### src/rtl/cache_block_fill_evict_fsm_if.sv
// Memory-side request/response port of the block fill/evict engine.
// Zero latency of its own; requests are valid/ready, read responses are valid-only and in order.
// Master holds mem_req and its payload until mem_req_ready; responses cannot be stalled.
interface cache_block_fill_evict_fsm_if #(
    parameter int ADDR_W = 16,
    parameter int DATA_W = 16
);
    logic              mem_req;
    logic              mem_req_we;
    logic              mem_req_ready;
    logic [ADDR_W-1:0] mem_address;
    logic [DATA_W-1:0] mem_wr_data;
    logic              mem_rd_valid;
    logic [DATA_W-1:0] mem_rd_data;

    modport master (
        output mem_req, mem_req_we, mem_address, mem_wr_data,
        input  mem_req_ready, mem_rd_valid, mem_rd_data
    );

    modport slave (
        input  mem_req, mem_req_we, mem_address, mem_wr_data,
        output mem_req_ready, mem_rd_valid, mem_rd_data
    );
endinterface

### src/rtl/cache_block_fill_evict_fsm.sv
// Miss handler: optional dirty-victim write-back, pipelined block refill, then tag/valid update.
// Latency: WORDS + L + 1 cycles from miss to the tag write (clean victim, no stalls, memory latency L).
// Backpressure: a request is held stable until mem_req_ready; read responses are always accepted.
// Ports: clk/rst_n; miss/victim info from the tag logic; victim_rd_data from the data array;
// mem (interface master) toward the memory arbiter; fsm_busy stalls the pipeline;
// cache_word_idx/cache_wr_data/write_* drive the data, tag and valid arrays.
module cache_block_fill_evict_fsm #(
    parameter int ADDR_W   = 16,
    parameter int DATA_W   = 16,
    parameter int WORDS    = 8,
    parameter int BYTE_OFF = 1,
    parameter bit WB_EN    = 1'b1
) (
    input  logic                       clk,
    input  logic                       rst_n,
    input  logic                       miss_detected,
    input  logic [ADDR_W-1:0]          miss_address,
    input  logic                       victim_dirty,
    input  logic [ADDR_W-1:0]          victim_address,
    input  logic [DATA_W-1:0]          victim_rd_data,
    cache_block_fill_evict_fsm_if.master mem,
    output logic                       fsm_busy,
    output logic [$clog2(WORDS)-1:0]   cache_word_idx,
    output logic [DATA_W-1:0]          cache_wr_data,
    output logic                       write_data_array,
    output logic                       write_tag_array,
    output logic                       write_valid_bit
);
    localparam int IDX_W = $clog2(WORDS);
    localparam int CNT_W = IDX_W + 1;
    localparam int OFF_W = IDX_W + BYTE_OFF;
    localparam logic [ADDR_W-1:0] BLK_MASK = ~ADDR_W'((1 << OFF_W) - 1);
    localparam logic [CNT_W-1:0]  CNT_LAST = CNT_W'(WORDS - 1);
    localparam logic [CNT_W-1:0]  CNT_FULL = CNT_W'(WORDS);

    typedef enum logic [1:0] {S_IDLE, S_WB, S_FILL, S_DONE} state_t;

    state_t             state_q, state_d;
    logic [ADDR_W-1:0]  miss_base_q, miss_base_d;
    logic [ADDR_W-1:0]  victim_base_q, victim_base_d;
    logic [CNT_W-1:0]   wb_cnt_q, wb_cnt_d;
    logic [CNT_W-1:0]   iss_cnt_q, iss_cnt_d;
    logic [CNT_W-1:0]   rcv_cnt_q, rcv_cnt_d;

    logic               req, req_we;
    logic [ADDR_W-1:0]  req_addr;
    logic [DATA_W-1:0]  req_wdat;

    // Base has its offset bits cleared, so OR-ing in the word offset stays inside the block.
    function automatic logic [ADDR_W-1:0] word_addr(input logic [ADDR_W-1:0] base,
                                                    input logic [CNT_W-1:0]  cnt);
        return base | (ADDR_W'(cnt[IDX_W-1:0]) << BYTE_OFF);
    endfunction

    always_comb begin
        state_d          = state_q;
        miss_base_d      = miss_base_q;
        victim_base_d    = victim_base_q;
        wb_cnt_d         = wb_cnt_q;
        iss_cnt_d        = iss_cnt_q;
        rcv_cnt_d        = rcv_cnt_q;
        req              = 1'b0;
        req_we           = 1'b0;
        req_addr         = '0;
        req_wdat         = '0;
        fsm_busy         = 1'b0;
        cache_word_idx   = '0;
        cache_wr_data    = '0;
        write_data_array = 1'b0;
        write_tag_array  = 1'b0;
        write_valid_bit  = 1'b0;
        case (state_q)
            S_IDLE: begin
                // Gated by rst_n so every output reads 0 while reset is held.
                fsm_busy = miss_detected & rst_n;
                if (miss_detected) begin
                    miss_base_d   = miss_address & BLK_MASK;
                    victim_base_d = victim_address & BLK_MASK;
                    wb_cnt_d      = '0;
                    iss_cnt_d     = '0;
                    rcv_cnt_d     = '0;
                    state_d       = (WB_EN && victim_dirty) ? S_WB : S_FILL;
                end
            end
            S_WB: begin
                fsm_busy       = 1'b1;
                req            = 1'b1;
                req_we         = 1'b1;
                req_addr       = word_addr(victim_base_q, wb_cnt_q);
                req_wdat       = victim_rd_data;
                cache_word_idx = wb_cnt_q[IDX_W-1:0];
                if (mem.mem_req_ready) begin
                    wb_cnt_d = wb_cnt_q + CNT_W'(1);
                    if (wb_cnt_q == CNT_LAST) begin
                        iss_cnt_d = '0;
                        rcv_cnt_d = '0;
                        state_d   = S_FILL;
                    end
                end
            end
            S_FILL: begin
                fsm_busy       = 1'b1;
                cache_word_idx = rcv_cnt_q[IDX_W-1:0];
                // Issue and collection run independently; both may fire in one cycle.
                if (iss_cnt_q < CNT_FULL) begin
                    req      = 1'b1;
                    req_addr = word_addr(miss_base_q, iss_cnt_q);
                    if (mem.mem_req_ready) iss_cnt_d = iss_cnt_q + CNT_W'(1);
                end
                if (mem.mem_rd_valid) begin
                    write_data_array = 1'b1;
                    cache_wr_data    = mem.mem_rd_data;
                    rcv_cnt_d        = rcv_cnt_q + CNT_W'(1);
                    if (rcv_cnt_q == CNT_LAST) state_d = S_DONE;
                end
            end
            S_DONE: begin
                fsm_busy        = 1'b1;
                write_tag_array = 1'b1;
                write_valid_bit = 1'b1;
                state_d         = S_IDLE;
            end
            default: state_d = S_IDLE;
        endcase
    end

    assign mem.mem_req     = req;
    assign mem.mem_req_we  = req_we;
    assign mem.mem_address = req_addr;
    assign mem.mem_wr_data = req_wdat;

    always_ff @(posedge clk or negedge rst_n) begin
        if (!rst_n) begin
            state_q       <= S_IDLE;
            miss_base_q   <= '0;
            victim_base_q <= '0;
            wb_cnt_q      <= '0;
            iss_cnt_q     <= '0;
            rcv_cnt_q     <= '0;
        end else begin
            state_q       <= state_d;
            miss_base_q   <= miss_base_d;
            victim_base_q <= victim_base_d;
            wb_cnt_q      <= wb_cnt_d;
            iss_cnt_q     <= iss_cnt_d;
            rcv_cnt_q     <= rcv_cnt_d;
        end
    end
endmodule

### src/flat_wrapper.sv
// flat-port wrapper written by rule: the top's interface ports become plain ports
module cache_block_fill_evict_fsm_flat 
#(
    parameter int ADDR_W   = 16,
    parameter int DATA_W   = 16,
    parameter int WORDS    = 8,
    parameter int BYTE_OFF = 1,
    parameter bit WB_EN    = 1'b1
)
  (clk, rst_n, miss_detected, miss_address, victim_dirty, victim_address, victim_rd_data, fsm_busy, cache_word_idx, cache_wr_data, write_data_array, write_tag_array, write_valid_bit, mem_mem_req, mem_mem_req_we, mem_mem_address, mem_mem_wr_data, mem_mem_req_ready, mem_mem_rd_valid, mem_mem_rd_data);
  cache_block_fill_evict_fsm_if #(.ADDR_W(ADDR_W), .DATA_W(DATA_W)) mem_i ();
  input  logic clk;
  input  logic rst_n;
  input  logic miss_detected;
  input  logic [ADDR_W-1:0] miss_address;
  input  logic victim_dirty;
  input  logic [ADDR_W-1:0] victim_address;
  input  logic [DATA_W-1:0] victim_rd_data;
  output logic fsm_busy;
  output logic [$clog2(WORDS)-1:0] cache_word_idx;
  output logic [DATA_W-1:0] cache_wr_data;
  output logic write_data_array;
  output logic write_tag_array;
  output logic write_valid_bit;
  output wire logic [$bits(mem_i.mem_req)-1:0] mem_mem_req;
  output wire logic [$bits(mem_i.mem_req_we)-1:0] mem_mem_req_we;
  output wire logic [$bits(mem_i.mem_address)-1:0] mem_mem_address;
  output wire logic [$bits(mem_i.mem_wr_data)-1:0] mem_mem_wr_data;
  input wire logic [$bits(mem_i.mem_req_ready)-1:0] mem_mem_req_ready;
  input wire logic [$bits(mem_i.mem_rd_valid)-1:0] mem_mem_rd_valid;
  input wire logic [$bits(mem_i.mem_rd_data)-1:0] mem_mem_rd_data;
  assign mem_mem_req = mem_i.mem_req;
  assign mem_mem_req_we = mem_i.mem_req_we;
  assign mem_mem_address = mem_i.mem_address;
  assign mem_mem_wr_data = mem_i.mem_wr_data;
  assign mem_i.mem_req_ready = mem_mem_req_ready;
  assign mem_i.mem_rd_valid = mem_mem_rd_valid;
  assign mem_i.mem_rd_data = mem_mem_rd_data;
  cache_block_fill_evict_fsm #(.ADDR_W(ADDR_W), .DATA_W(DATA_W), .WORDS(WORDS), .BYTE_OFF(BYTE_OFF), .WB_EN(WB_EN)) u_core (.clk(clk), .rst_n(rst_n), .miss_detected(miss_detected), .miss_address(miss_address), .victim_dirty(victim_dirty), .victim_address(victim_address), .victim_rd_data(victim_rd_data), .mem(mem_i), .fsm_busy(fsm_busy), .cache_word_idx(cache_word_idx), .cache_wr_data(cache_wr_data), .write_data_array(write_data_array), .write_tag_array(write_tag_array), .write_valid_bit(write_valid_bit));
endmodule
### config.mk
export PLATFORM = asap7
export DESIGN_NAME = cache_block_fill_evict_fsm_flat
export DESIGN_NICKNAME = d
export VERILOG_FILES = /design/src/rtl/cache_block_fill_evict_fsm_if.sv /design/src/rtl/cache_block_fill_evict_fsm.sv /design/src/flat_wrapper.sv
export SDC_FILE = /design/constraint.sdc
export NUM_CORES = 1
export LEC_CHECK = 0
export ABC_AREA = 1
export CAP_MARGIN = 0
export CORE_UTILIZATION = 63
export CORNER = TC
export CTS_CLUSTER_DIAMETER = 15
export DETAILED_ROUTE_END_ITERATION = 16
export DONT_BUFFER_PORTS = 1
export PLACE_DENSITY = 0.87
export SLEW_MARGIN = 20
export SYNTH_ARGS = -nofsm -noshare
export SYNTH_HDL_FRONTEND = slang
export SYNTH_SLANG_ARGS = --single-unit
### constraint.sdc
# times in ps, capacitances in fF
create_clock -name clk -period 360 [get_ports clk]
set_input_delay 36 -clock clk [delete_from_list [all_inputs] [get_ports clk]]
set_output_delay 36 -clock clk [all_outputs]
set_load 1 [all_outputs]
==> results of run 1 <==
worst paths after layout:
check / startpoint / to / slack (ps)
max: u_core.state_q[0]$_DFFE_PN0P_ / mem_mem_address[13] / 13
min: mem_mem_req_ready / u_core.wb_cnt_q[2]$_DFFE_PN0P_ / 2
max reg2reg: u_core.state_q[0]$_DFFE_PN0P_ / u_core.miss_base_q[13]$_DFFE_PN0P_ / 52
min reg2reg: u_core.wb_cnt_q[1]$_DFFE_PN0P_ / u_core.wb_cnt_q[1]$_DFFE_PN0P_ / 61
max in group asynchronous: rst_n / u_core.rcv_cnt_q[0]$_DFFE_PN0P_ / 318
min in group asynchronous: rst_n / u_core.victim_base_q[13]$_DFFE_PN0P_ / 6
cell type report:
type,instances,share of cell area (%)
flip-flops and latches,38,33.5
clock buffers,6,1.26
clock inverters,1,0.170
tie cells,39,3.97
inverters,24,2.85
multi-input cells,189,44.2
well taps,54,3.67
repair buffers,58,10.4
logic make-up after synthesis:
logic type	synth area share [%]
DFF	39.6
and+or+nand+nor	29.6
xor gates and xnor gates	0.441
other	0.240
AOI/OAI and AO/OA	22.1
buffers and inverters	8.02
placed cells by master, fill, tap and decap left out, drive strengths merged, types with 13 or more instances in the layout:
master / count
NOR2: 56
NAND2: 21
BUF: 64
AND2: 17
AO21: 32
AND3: 18
AOI21: 16
TIEHI: 38
OAI22: 13
INV: 25
DFFASRHQN: 38
layer usage:
layer  wire [um]  vias up  track usage (%)
M2           219     1388             19.4
M5            63        0             4.43
M6             0        0                0
M1             -     1012                -
M3           369      213             21.4
M7             0        -                0
M4           120       71             5.25
power by group through the flow:
| stage | Clock (mW) | Sequential (mW) | Combinational, mW |
|---|---|---|---|
| after detailed placement | 0 | 0.287 | 0.446 |
| after floorplan | 0 | 0.274 | 0.441 |
| after global placement | 0 | 0.285 | 0.440 |
| after CTS | 0.0652 | 0.279 | 0.512 |
| final | 0.0649 | 0.279 | 0.521 |
| after global routing | 0.0686 | 0.283 | 0.544 |
synth_stat cells (2+ instances only):
| cell | count |
|---|---|
| INVx2 | 2 |
| AO21x1 | 32 |
| OA21x2 | 2 |
| BUFx3 | 5 |
| AND3x1 | 18 |
| DFFASRHQNx1 | 38 |
| AO32x1 | 3 |
| AOI21x1 | 16 |
| INVx1 | 20 |
| AO22x1 | 3 |
| NAND2x2 | 4 |
| OAI21x1 | 2 |
| BUFx12f | 2 |
| AOI22x1 | 2 |
| AND2x2 | 17 |
| OAI22x1 | 13 |
| NOR2x1 | 56 |
| NAND2x1 | 17 |
| NAND3x2 | 2 |
| BUFx2 | 10 |
sequential cells by signal (all words and copies together), names as in the netlist:
| name | count |
|---|---|
| u_core.miss_base_q | 12 |
| u_core.victim_base_q | 12 |
| u_core.iss_cnt_q | 4 |
| u_core.rcv_cnt_q | 4 |
| u_core.wb_cnt_q | 4 |
| u_core.state_q | 2 |
timing repair:
action	CTS	global route
endpoints found under the setup margin	29	13
hold endpoints to repair	63	0
setup buffers	1	2
pin swaps	0	1
hold buffers	51	0
through the flow:
step | setup slack, ps | cell area, um2
global route | 6.46 | 42.9
detailed placement | 44.1 | 38.3
global placement | 47.0 | 38.3
CTS | 2.29 | 42.7
floorplan | 85.4 | 38.0
finish | 13.4 | 42.9
==> flow_summary_export.csv, run 1 <==
group,metric,value,unit
run_status,status,"finished, final reports clean",
timing,report.final.hold_viol_count,0,
floorplanning,die_w,9.60,um
critical_path,cp_cell_sequence,"NAND2x2, INVx2, NAND2x2, BUFx6f, OAI22x1",
detailed_routing,vias,2684,
global_route,grt_pass1_wl,1.18,mm
critical_path,critPathCaptureType,"output port",
synth,ys.warnings.count,1,
synth,ys_top_cells_by_area,"DFFASRHQNx1 (40%), NOR2x1 (13%), AO21x1 (7.7%)",
critical_path,cp.arrival,311,ps
timing,period_share,96.3,%
final_layout,nNetsFinal,425,
detailed_routing,via_per_inst,6.56,
critical_path,cp-start-kind,"flip-flop",
power,power.share.clock,7.5,%
critical_path,crit_cells,5,
floorplanning,die_h,9.60,um
timing,hold_ws,2.15,ps
clock_network,cts_tree,"built",
detailed_routing,first_pass_iters,4,
floorplanning,rows,27,
synth,synth_top_area_cell,"DFFASRHQNx1",
power,swShare,46.8,%
final_layout,layout.cells.non_filler,409,
place,globalplace.congestion,0.562,
power,p_switching,0.405,mW
floorplanning,initial_core_util,66.0,%
power,leakage,27.3,nW
synth,synth_area_per_cell,0.135,um2
power,comb_power_share,60.2,%
final_layout,antenna_cells,0,
critical_path,reg2regPathDepth,7,
synth,synthCells,270,
critical_path,critPathMaxStageDelay,96,ps
final_layout,fill_cells,280,
timing,drv_slew,0,
place,place.port_buffers,0,
power,power_per_cell_area,20200,mW/mm2
power,seq_power_share,32.3,%
timing,setup_viol,0,
global_route,grt_overflow,0,
place,dp.cells,348,
final_layout,regArea,14.4,um2
clock_network,cts_resized,0,
global_route,first_global_vias,2621,
floorplanning,dieArea,92.1,um2
detailed_routing,routed_wl,771,um
power,peakVddDrop,4.48,mV
clock_network,clock-root-buffer,"BUFx2",
floorplanning,io-pin-count,127,
power,power.internal,0.460,mW
timing,setup_tns,0,ps
clock_network,htreeDepth,2,
critical_path,slowest_stage,"DFFASRHQNx1",
synth,synthArstFlopShare,100,%
floorplanning,coreArea,55.1,um2
job,drv_cap,0,
critical_path,required,324,ps
timing,worstMarginPinSlew,162,ps
min_path,holdPathStages,2,
critical_path,crit_type,"flip-flop to output port",
synth,synthFlopType,"DFFASRHQNx1",
final_layout,drive_above_1_share,26.8,%
critical_path,cp_common_cell,"NAND2x2",
critical_path,critPathMaxFanout,11,
detailed_routing,drtIter0Drc,52,
timing,fmax,2.89,GHz
detailed_routing,wl_per_cell,1.89,um
synth,synth_cell_types,26,
power,power,0.865,mW
global_route,grt_usage,10.3,%
synth,synth_top_area_share,39.6,%
timing,fin_skew,6.03,ps
clock_network,cts_buffers,5,
timing,final_period_minus_worst_setup_slack,347,ps
global_route,grt_max_degree,50,
min_path,hp-class,"primary input to flip-flop",
critical_path,cp_top_family,"flip-flops",
synth,yosysSeqAreaShare,39.6,%
detailed_routing,ant_nets,0,
clock_network,cts_sinks,38,
timing,slew-limit-headroom,49.5,%
synth,synth_seq_cells,38,
final_layout,multi_input_area,19.0,um2
timing,rsz0062_at_grt,"false",
critical_path,cp_num_buf_inv,2,
clock_network,clkTransAtPathRegs,37,ps
place,dpl.hpwl,535,um
synth,syn_area,36.4,um2
final_layout,syn2layout_area_growth,18.0,%
detailed_routing,drc_errors,0,
clock_network,insertion_delay,54,ps
final_layout,postLayoutCoreUtil,77.9,%
clock_network,cts_max_path_buffers,2,
(Power assumes the default switching activity.)
==> run 2: changes to the inputs <==
Settings changed: ABC_CLOCK_PERIOD_IN_PS set to 360, BUFFER_PORTS_ARGS set to -buffer_cell BUFx2_ASAP7_75t_R, CELL_PAD_IN_SITES_DETAIL_PLACEMENT set to 1, CELL_PAD_IN_SITES_GLOBAL_PLACEMENT set to 1, CORE_UTILIZATION 63 to 37, DONT_BUFFER_PORTS 1 to not set, PLACE_DENSITY 0.87 to 0.88.
==> flow_summary_export.csv, run 2 (synthesis gave the netlist of run 1 again) <==
group,metric,value,unit
timing,setup_viol,0,
critical_path,slowest_stage,"DFFASRHQNx1",
timing,fin_skew,5.70,ps
critical_path,critPathMaxStageDelay,69,ps
power,power.share.clock,8.2,%
clock_network,insertion_delay,54,ps
critical_path,r2r_setup_slack,71,ps
timing,worstMarginPinSlew,121,ps
power,leakage,35.6,nW
global_route,grt_usage,8.28,%
final_layout,syn2layout_area_growth,38.3,%
timing,hold_ws,7.76,ps
timing,final_period_minus_worst_setup_slack,344,ps
final_layout,nNetsFinal,517,
timing,rsz0062_at_grt,"false",
power,swShare,46.5,%
place,dpl.hpwl,714,um
place,globalplace.congestion,0.544,
global_route,grt_pass1_wl,1.49,mm
critical_path,rr_startpoint,"u_core.state_q[0]$_DFFE_PN0P_",
detailed_routing,wl_m2,361,um
place,placed_cell_area,47.4,um2
timing,period_share,95.4,%
floorplanning,die_w,11.9,um
floorplanning,die_h,11.9,um
detailed_routing,wl_per_cell,1.85,um
critical_path,cp_top_family,"buffers and inverters",
min_path,hp-class,"primary input to async pin",
detailed_routing,drc_errors,0,
power,power.internal,0.482,mW
critical_path,cp-endpoint,"mem_mem_address[8]",
critical_path,cp_cell_sequence,"INVx2, NAND2x2, INVx2, NAND2x2, OAI22x1, BUFx2",
detailed_routing,vias,3013,
detailed_routing,drtIter0Drc,44,
power,peakVddDrop,5.24,mV
final_layout,antenna_cells,0,
power,comb_power_share,60.9,%
critical_path,critPathLaunch,"u_core.state_q[1]$_DFFE_PN0P_",
floorplanning,coreArea,96.1,um2
critical_path,cp-start-kind,"flip-flop",
power,p_switching,0.419,mW
final_layout,final_common_cell,"BUFx2",
floorplanning,initial_core_util,37.9,%
floorplanning,io-pin-count,127,
run_status,status,"finished, final reports clean",
clock_network,cts_buffers,5,
floorplanning,dieArea,142,um2
final_layout,layout_common_cells,"BUFx2 (148), NOR2x1 (56), DFFASRHQNx1 (38), TIEHIx1 (38), AO21x1 (32)",
timing,setup_tns,0,ps
critical_path,rr_endpoint,"u_core.victim_base_q[6]$_DFFE_PN0P_",
clock_network,clkTransAtPathRegs,38,ps
critical_path,reg2regPathDepth,7,
global_route,grt_max_degree,50,
clock_network,clock-root-buffer,"BUFx2",
timing,report.final.hold_viol_count,0,
final_layout,final_cell_area,50.3,um2
critical_path,crit_type,"flip-flop to output port",
critical_path,cp_num_buf_inv,3,
final_layout,reg_top3,"u_core.miss_base_q (12), u_core.victim_base_q (12)",
detailed_routing,ant_nets,0,
final_layout,fill_cells,731,
place,place.port_buffers,117,
critical_path,crit_cells,6,
power,power,0.901,mW
clock_network,cts_tree,"built",
critical_path,critPathCaptureType,"output port",
detailed_routing,via_per_inst,5.79,
detailed_routing,first_pass_iters,4,
timing,slew-limit-headroom,62.1,%
clock_network,cts_sinks,38,
power,seq_power_share,30.8,%
clock_network,cts_max_path_buffers,2,
power,power_per_cell_area,17900,mW/mm2
critical_path,cp.arrival,308,ps
global_route,first_global_vias,3049,
floorplanning,rows,36,
global_route,grt_overflow,0,
final_layout,drive_above_1_share,42.0,%
clock_network,htreeDepth,2,
detailed_routing,routed-wl-m3,445,um
timing,drv_slew,0,
detailed_routing,dr_wl_m4,135,um
critical_path,critPathMaxFanout,12,
timing,fmax,2.91,GHz
job,drv_cap,0,
critical_path,required,324,ps
detailed_routing,routed_wl,964,um
[run 2: timing repair]
action,CTS,global route
hold buffers,25,0
endpoints found under the hold margin,25,0
endpoints found under the setup margin,29,13
gates cloned,0,1
setup buffers,1,1
gates resized for setup,0,1
pin swaps,0,1
[run 2: how the worst min path moves through the flow]
| stage | to | slack (ps) | depth (start not counted) |
|---|---|---|---|
| after floorplan | u_core.iss_cnt_q[0]$_DFFE_PN0P_ | 15 | 0 |
| after global placement | u_core.victim_base_q[14]$_DFFE_PN0P_ | 61 | 2 |
| after detailed placement | u_core.victim_base_q[8]$_DFFE_PN0P_ | 61 | 2 |
| after CTS | u_core.rcv_cnt_q[1]$_DFFE_PN0P_ | 8 | 2 |
| after global routing | u_core.rcv_cnt_q[3]$_DFFE_PN0P_ | 7 | 2 |
| final | u_core.rcv_cnt_q[2]$_DFFE_PN0P_ | 8 | 2 |
[run 2: through the flow]
step / setup slack, ps / std cells / util (%)
after global placement: 37.4 / 484 / 49.4
after detailed placement: 33.3 / 484 / 49.4
after CTS: 1.67 / 518 / 52.1
after floorplan: 85.4 / 307 / -
after global routing: 1.07 / 520 / 52.4
final: 16.5 / 520 / 52.4
[run 2: final cells by class]
| type | count | area (um2) | share of cell area, % |
|---|---|---|---|
| inverter | 24 | 1.22 | 2.43 |
| clock inverter | 1 | 0.102 | 0.203 |
| tie | 39 | 1.71 | 3.39 |
| tap | 72 | 2.10 | 4.17 |
| clock buffer | 7 | 0.642 | 1.27 |
| multi-input combinational | 190 | 19.1 | 38.0 |
| timing repair buffer | 149 | 11.0 | 21.9 |
| sequential | 38 | 14.4 | 28.6 |
[run 2: layer usage]
layer	part of all wire, %	vias to the layer above	track usage (%)
M1	-	1198	-
M2	37	1603	17.8
M3	46	191	16.9
M4	14	21	4.05
M5	2.2	0	1.65
M6	0	0	0
M7	0	-	0
[run 2: power groups by stage]
stage               Sequential, mW  Clock, mW  Combinational [mW]
floorplan                    0.274          0               0.441
global placement             0.283          0               0.524
detailed placement           0.284          0               0.535
CTS                          0.276     0.0755               0.548
global route                 0.282     0.0788               0.583
finish                       0.278     0.0743               0.549
==> run 3: changes to the inputs <==
Settings changed: CORE_MARGIN set to 1.2, CORE_UTILIZATION 37 to 38, CTS_BUF_LIST set to BUFx2_ASAP7_75t_R BUFx4_ASAP7_75t_R BUFx8_ASAP7_75t_R, MAX_ROUTING_LAYER set to M5, PLACE_DENSITY 0.88 to 0.9.
==> flow_summary_export.csv, run 3 (synthesis gave the netlist of run 1 again) <==
group,metric,value,unit
final_layout,reg_top3,"u_core.miss_base_q (12), u_core.victim_base_q (12)",
place,place.port_buffers,117,
clock_network,cts_tree,"built",
power,swShare,46.7,%
critical_path,critPathMaxFanout,19,
floorplanning,initial_core_util,39.6,%
final_layout,nNetsFinal,519,
timing,hold_ws,7.48,ps
place,dpl.hpwl,743,um
timing,report.final.hold_viol_count,0,
power,power.internal,0.476,mW
detailed_routing,wl_per_cell,1.89,um
final_layout,fill_cells,703,
place,placed_cell_area,47.4,um2
final_layout,multi_input_area,19.0,um2
final_layout,syn2layout_area_growth,38.2,%
job,drv_cap,0,
floorplanning,die_h,12.2,um
final_layout,regArea,14.4,um2
detailed_routing,drc_errors,0,
detailed_routing,dr_wl_m4,103,um
floorplanning,io-pin-count,127,
global_route,first_global_vias,3092,
timing,period_share,96.2,%
floorplanning,die_w,12.2,um
critical_path,cp.arrival,310,ps
global_route,grt_pass1_wl,1.57,mm
floorplanning,coreArea,91.9,um2
min_path,hp-class,"primary input to async pin",
detailed_routing,ant_nets,0,
final_layout,layout_common_cells,"BUFx2 (147), NOR2x1 (56), DFFASRHQNx1 (38), TIEHIx1 (38), AO21x1 (32)",
place,globalplace.congestion,0.582,
clock_network,clkTransAtPathRegs,40,ps
power,seq_power_share,31.1,%
timing,slew-limit-headroom,61.8,%
detailed_routing,vias,3121,
floorplanning,dieArea,148,um2
clock_network,insertion_delay,53,ps
power,p_switching,0.418,mW
timing,drv_slew,0,
power,power.share.clock,6.8,%
timing,fmax,2.89,GHz
final_layout,drive_above_1_share,42.1,%
power,comb_power_share,62.2,%
power,leakage,35.9,nW
global_route,grt_max_degree,50,
critical_path,cp-start-kind,"flip-flop",
critical_path,critPathCaptureType,"output port",
critical_path,required,324,ps
detailed_routing,first_pass_iters,3,
timing,final_period_minus_worst_setup_slack,346,ps
floorplanning,rows,35,
final_layout,final_common_cell,"BUFx2",
global_route,grt_usage,10.4,%
timing,setup_viol,0,
power,peakVddDrop,6.05,mV
final_layout,antenna_cells,0,
clock_network,cts_sinks,38,
clock_network,cts_buffers,5,
timing,fin_skew,5.42,ps
detailed_routing,via_per_inst,6.01,
detailed_routing,drtIter0Drc,31,
global_route,grt_overflow,0,
power,power_per_cell_area,17800,mW/mm2
run_status,status,"finished, final reports clean",
timing,worstMarginPinSlew,122,ps
clock_network,clock-root-buffer,"BUFx2",
timing,setup_tns,0,ps
detailed_routing,routed_wl,979,um
clock_network,cts_resized,0,
final_layout,final_cell_area,50.3,um2
detailed_routing,routed-wl-m3,460,um
clock_network,htreeDepth,2,
detailed_routing,wl_m2,371,um
critical_path,crit_type,"flip-flop to output port",
clock_network,cts_max_path_buffers,2,
==> run 3: cell types whose count changed in the layout (fill, tap and decap cells not counted) <==
cell	change
BUFx10	-1
INVx4	+2
BUFx3	+1
NAND2x2	-1
INVx5	-1
BUFx2	-1
BUFx6f	+2
==> run 3: repair_timing <==
| action | 4_1_cts | 5_1_grt |
|---|---|---|
| pin swaps | 1 | 1 |
| endpoints found under the hold margin | 24 | 1 |
| hold buffers | 24 | 1 |
| setup buffers | 3 | 2 |
| endpoints found under the setup margin | 12 | 29 |
==> run 3: area by class of cell <==
cell class | instances | area share (%)
clock buffer | 5 | 0.725
clock inverter | 2 | 0.348
sequential | 38 | 28.6
inverter | 24 | 2.44
multi-input combinational | 189 | 37.7
tap | 70 | 4.06
timing repair buffer | 152 | 22.7
tie | 39 | 3.39
==> run 3: worst max-delay path: stages (launching register included) <==
cell and delay [ps]:
DFFASRHQNx1 85, BUFx3 39, INVx8 17, NAND2x2 17, BUFx3 41, OAI22x1 24, BUFx2 25
==> run 3: path summary, 6_finish.rpt <==
kind | start | to | slack [ps] | depth (start not counted)
max in group asynchronous | rst_n | u_core.victim_base_q[8]$_DFFE_PN0P_ | 316 | 2
min in group clk | victim_address[7] | u_core.victim_base_q[7]$_DFFE_PN0P_ | 10 | 3
min | rst_n | u_core.miss_base_q[7]$_DFFE_PN0P_ | 7 | 2
max reg2reg | u_core.state_q[0]$_DFFE_PN0P_ | u_core.wb_cnt_q[1]$_DFFE_PN0P_ | 65 | 7
max | u_core.state_q[0]$_DFFE_PN0P_ | mem_mem_address[12] | 14 | 6
min reg2reg | u_core.wb_cnt_q[2]$_DFFE_PN0P_ | u_core.wb_cnt_q[2]$_DFFE_PN0P_ | 62 | 1
==> run 3: power by group through the flow <==
stage	logic (mW)	registers, mW	clock network [mW]
6_report	0.555	0.278	0.0604
5_1_grt	0.587	0.282	0.0650
4_1_cts	0.553	0.279	0.0607
3_5_place_dp	0.537	0.283	0
3_3_place_gp	0.528	0.280	0
2_1_floorplan	0.441	0.274	0
==> run 3: per-stage QoR <==
stage | util, % | setup slack, ps | cells | power (mW)
after detailed placement | 51.6 | 53.7 | 482 | 0.820
after global placement | 51.6 | 56.5 | 482 | 0.808
after global routing | 54.7 | -0.714 | 519 | 0.934
after CTS | 54.5 | 6.79 | 516 | 0.892
after floorplan | - | 85.4 | 307 | 0.715
final | 54.7 | 13.8 | 519 | 0.894
==> run 3: layer usage <==
layer | vias up | part of all wire [%] | GRT usage [%]
M7 | - | 0 | -
M6 | 0 | 0 | -
M5 | 0 | 4.3 | 1.92
M4 | 43 | 11 | 3.27
M3 | 187 | 47 | 16.3
M2 | 1691 | 38 | 17.5
M1 | 1200 | - | -
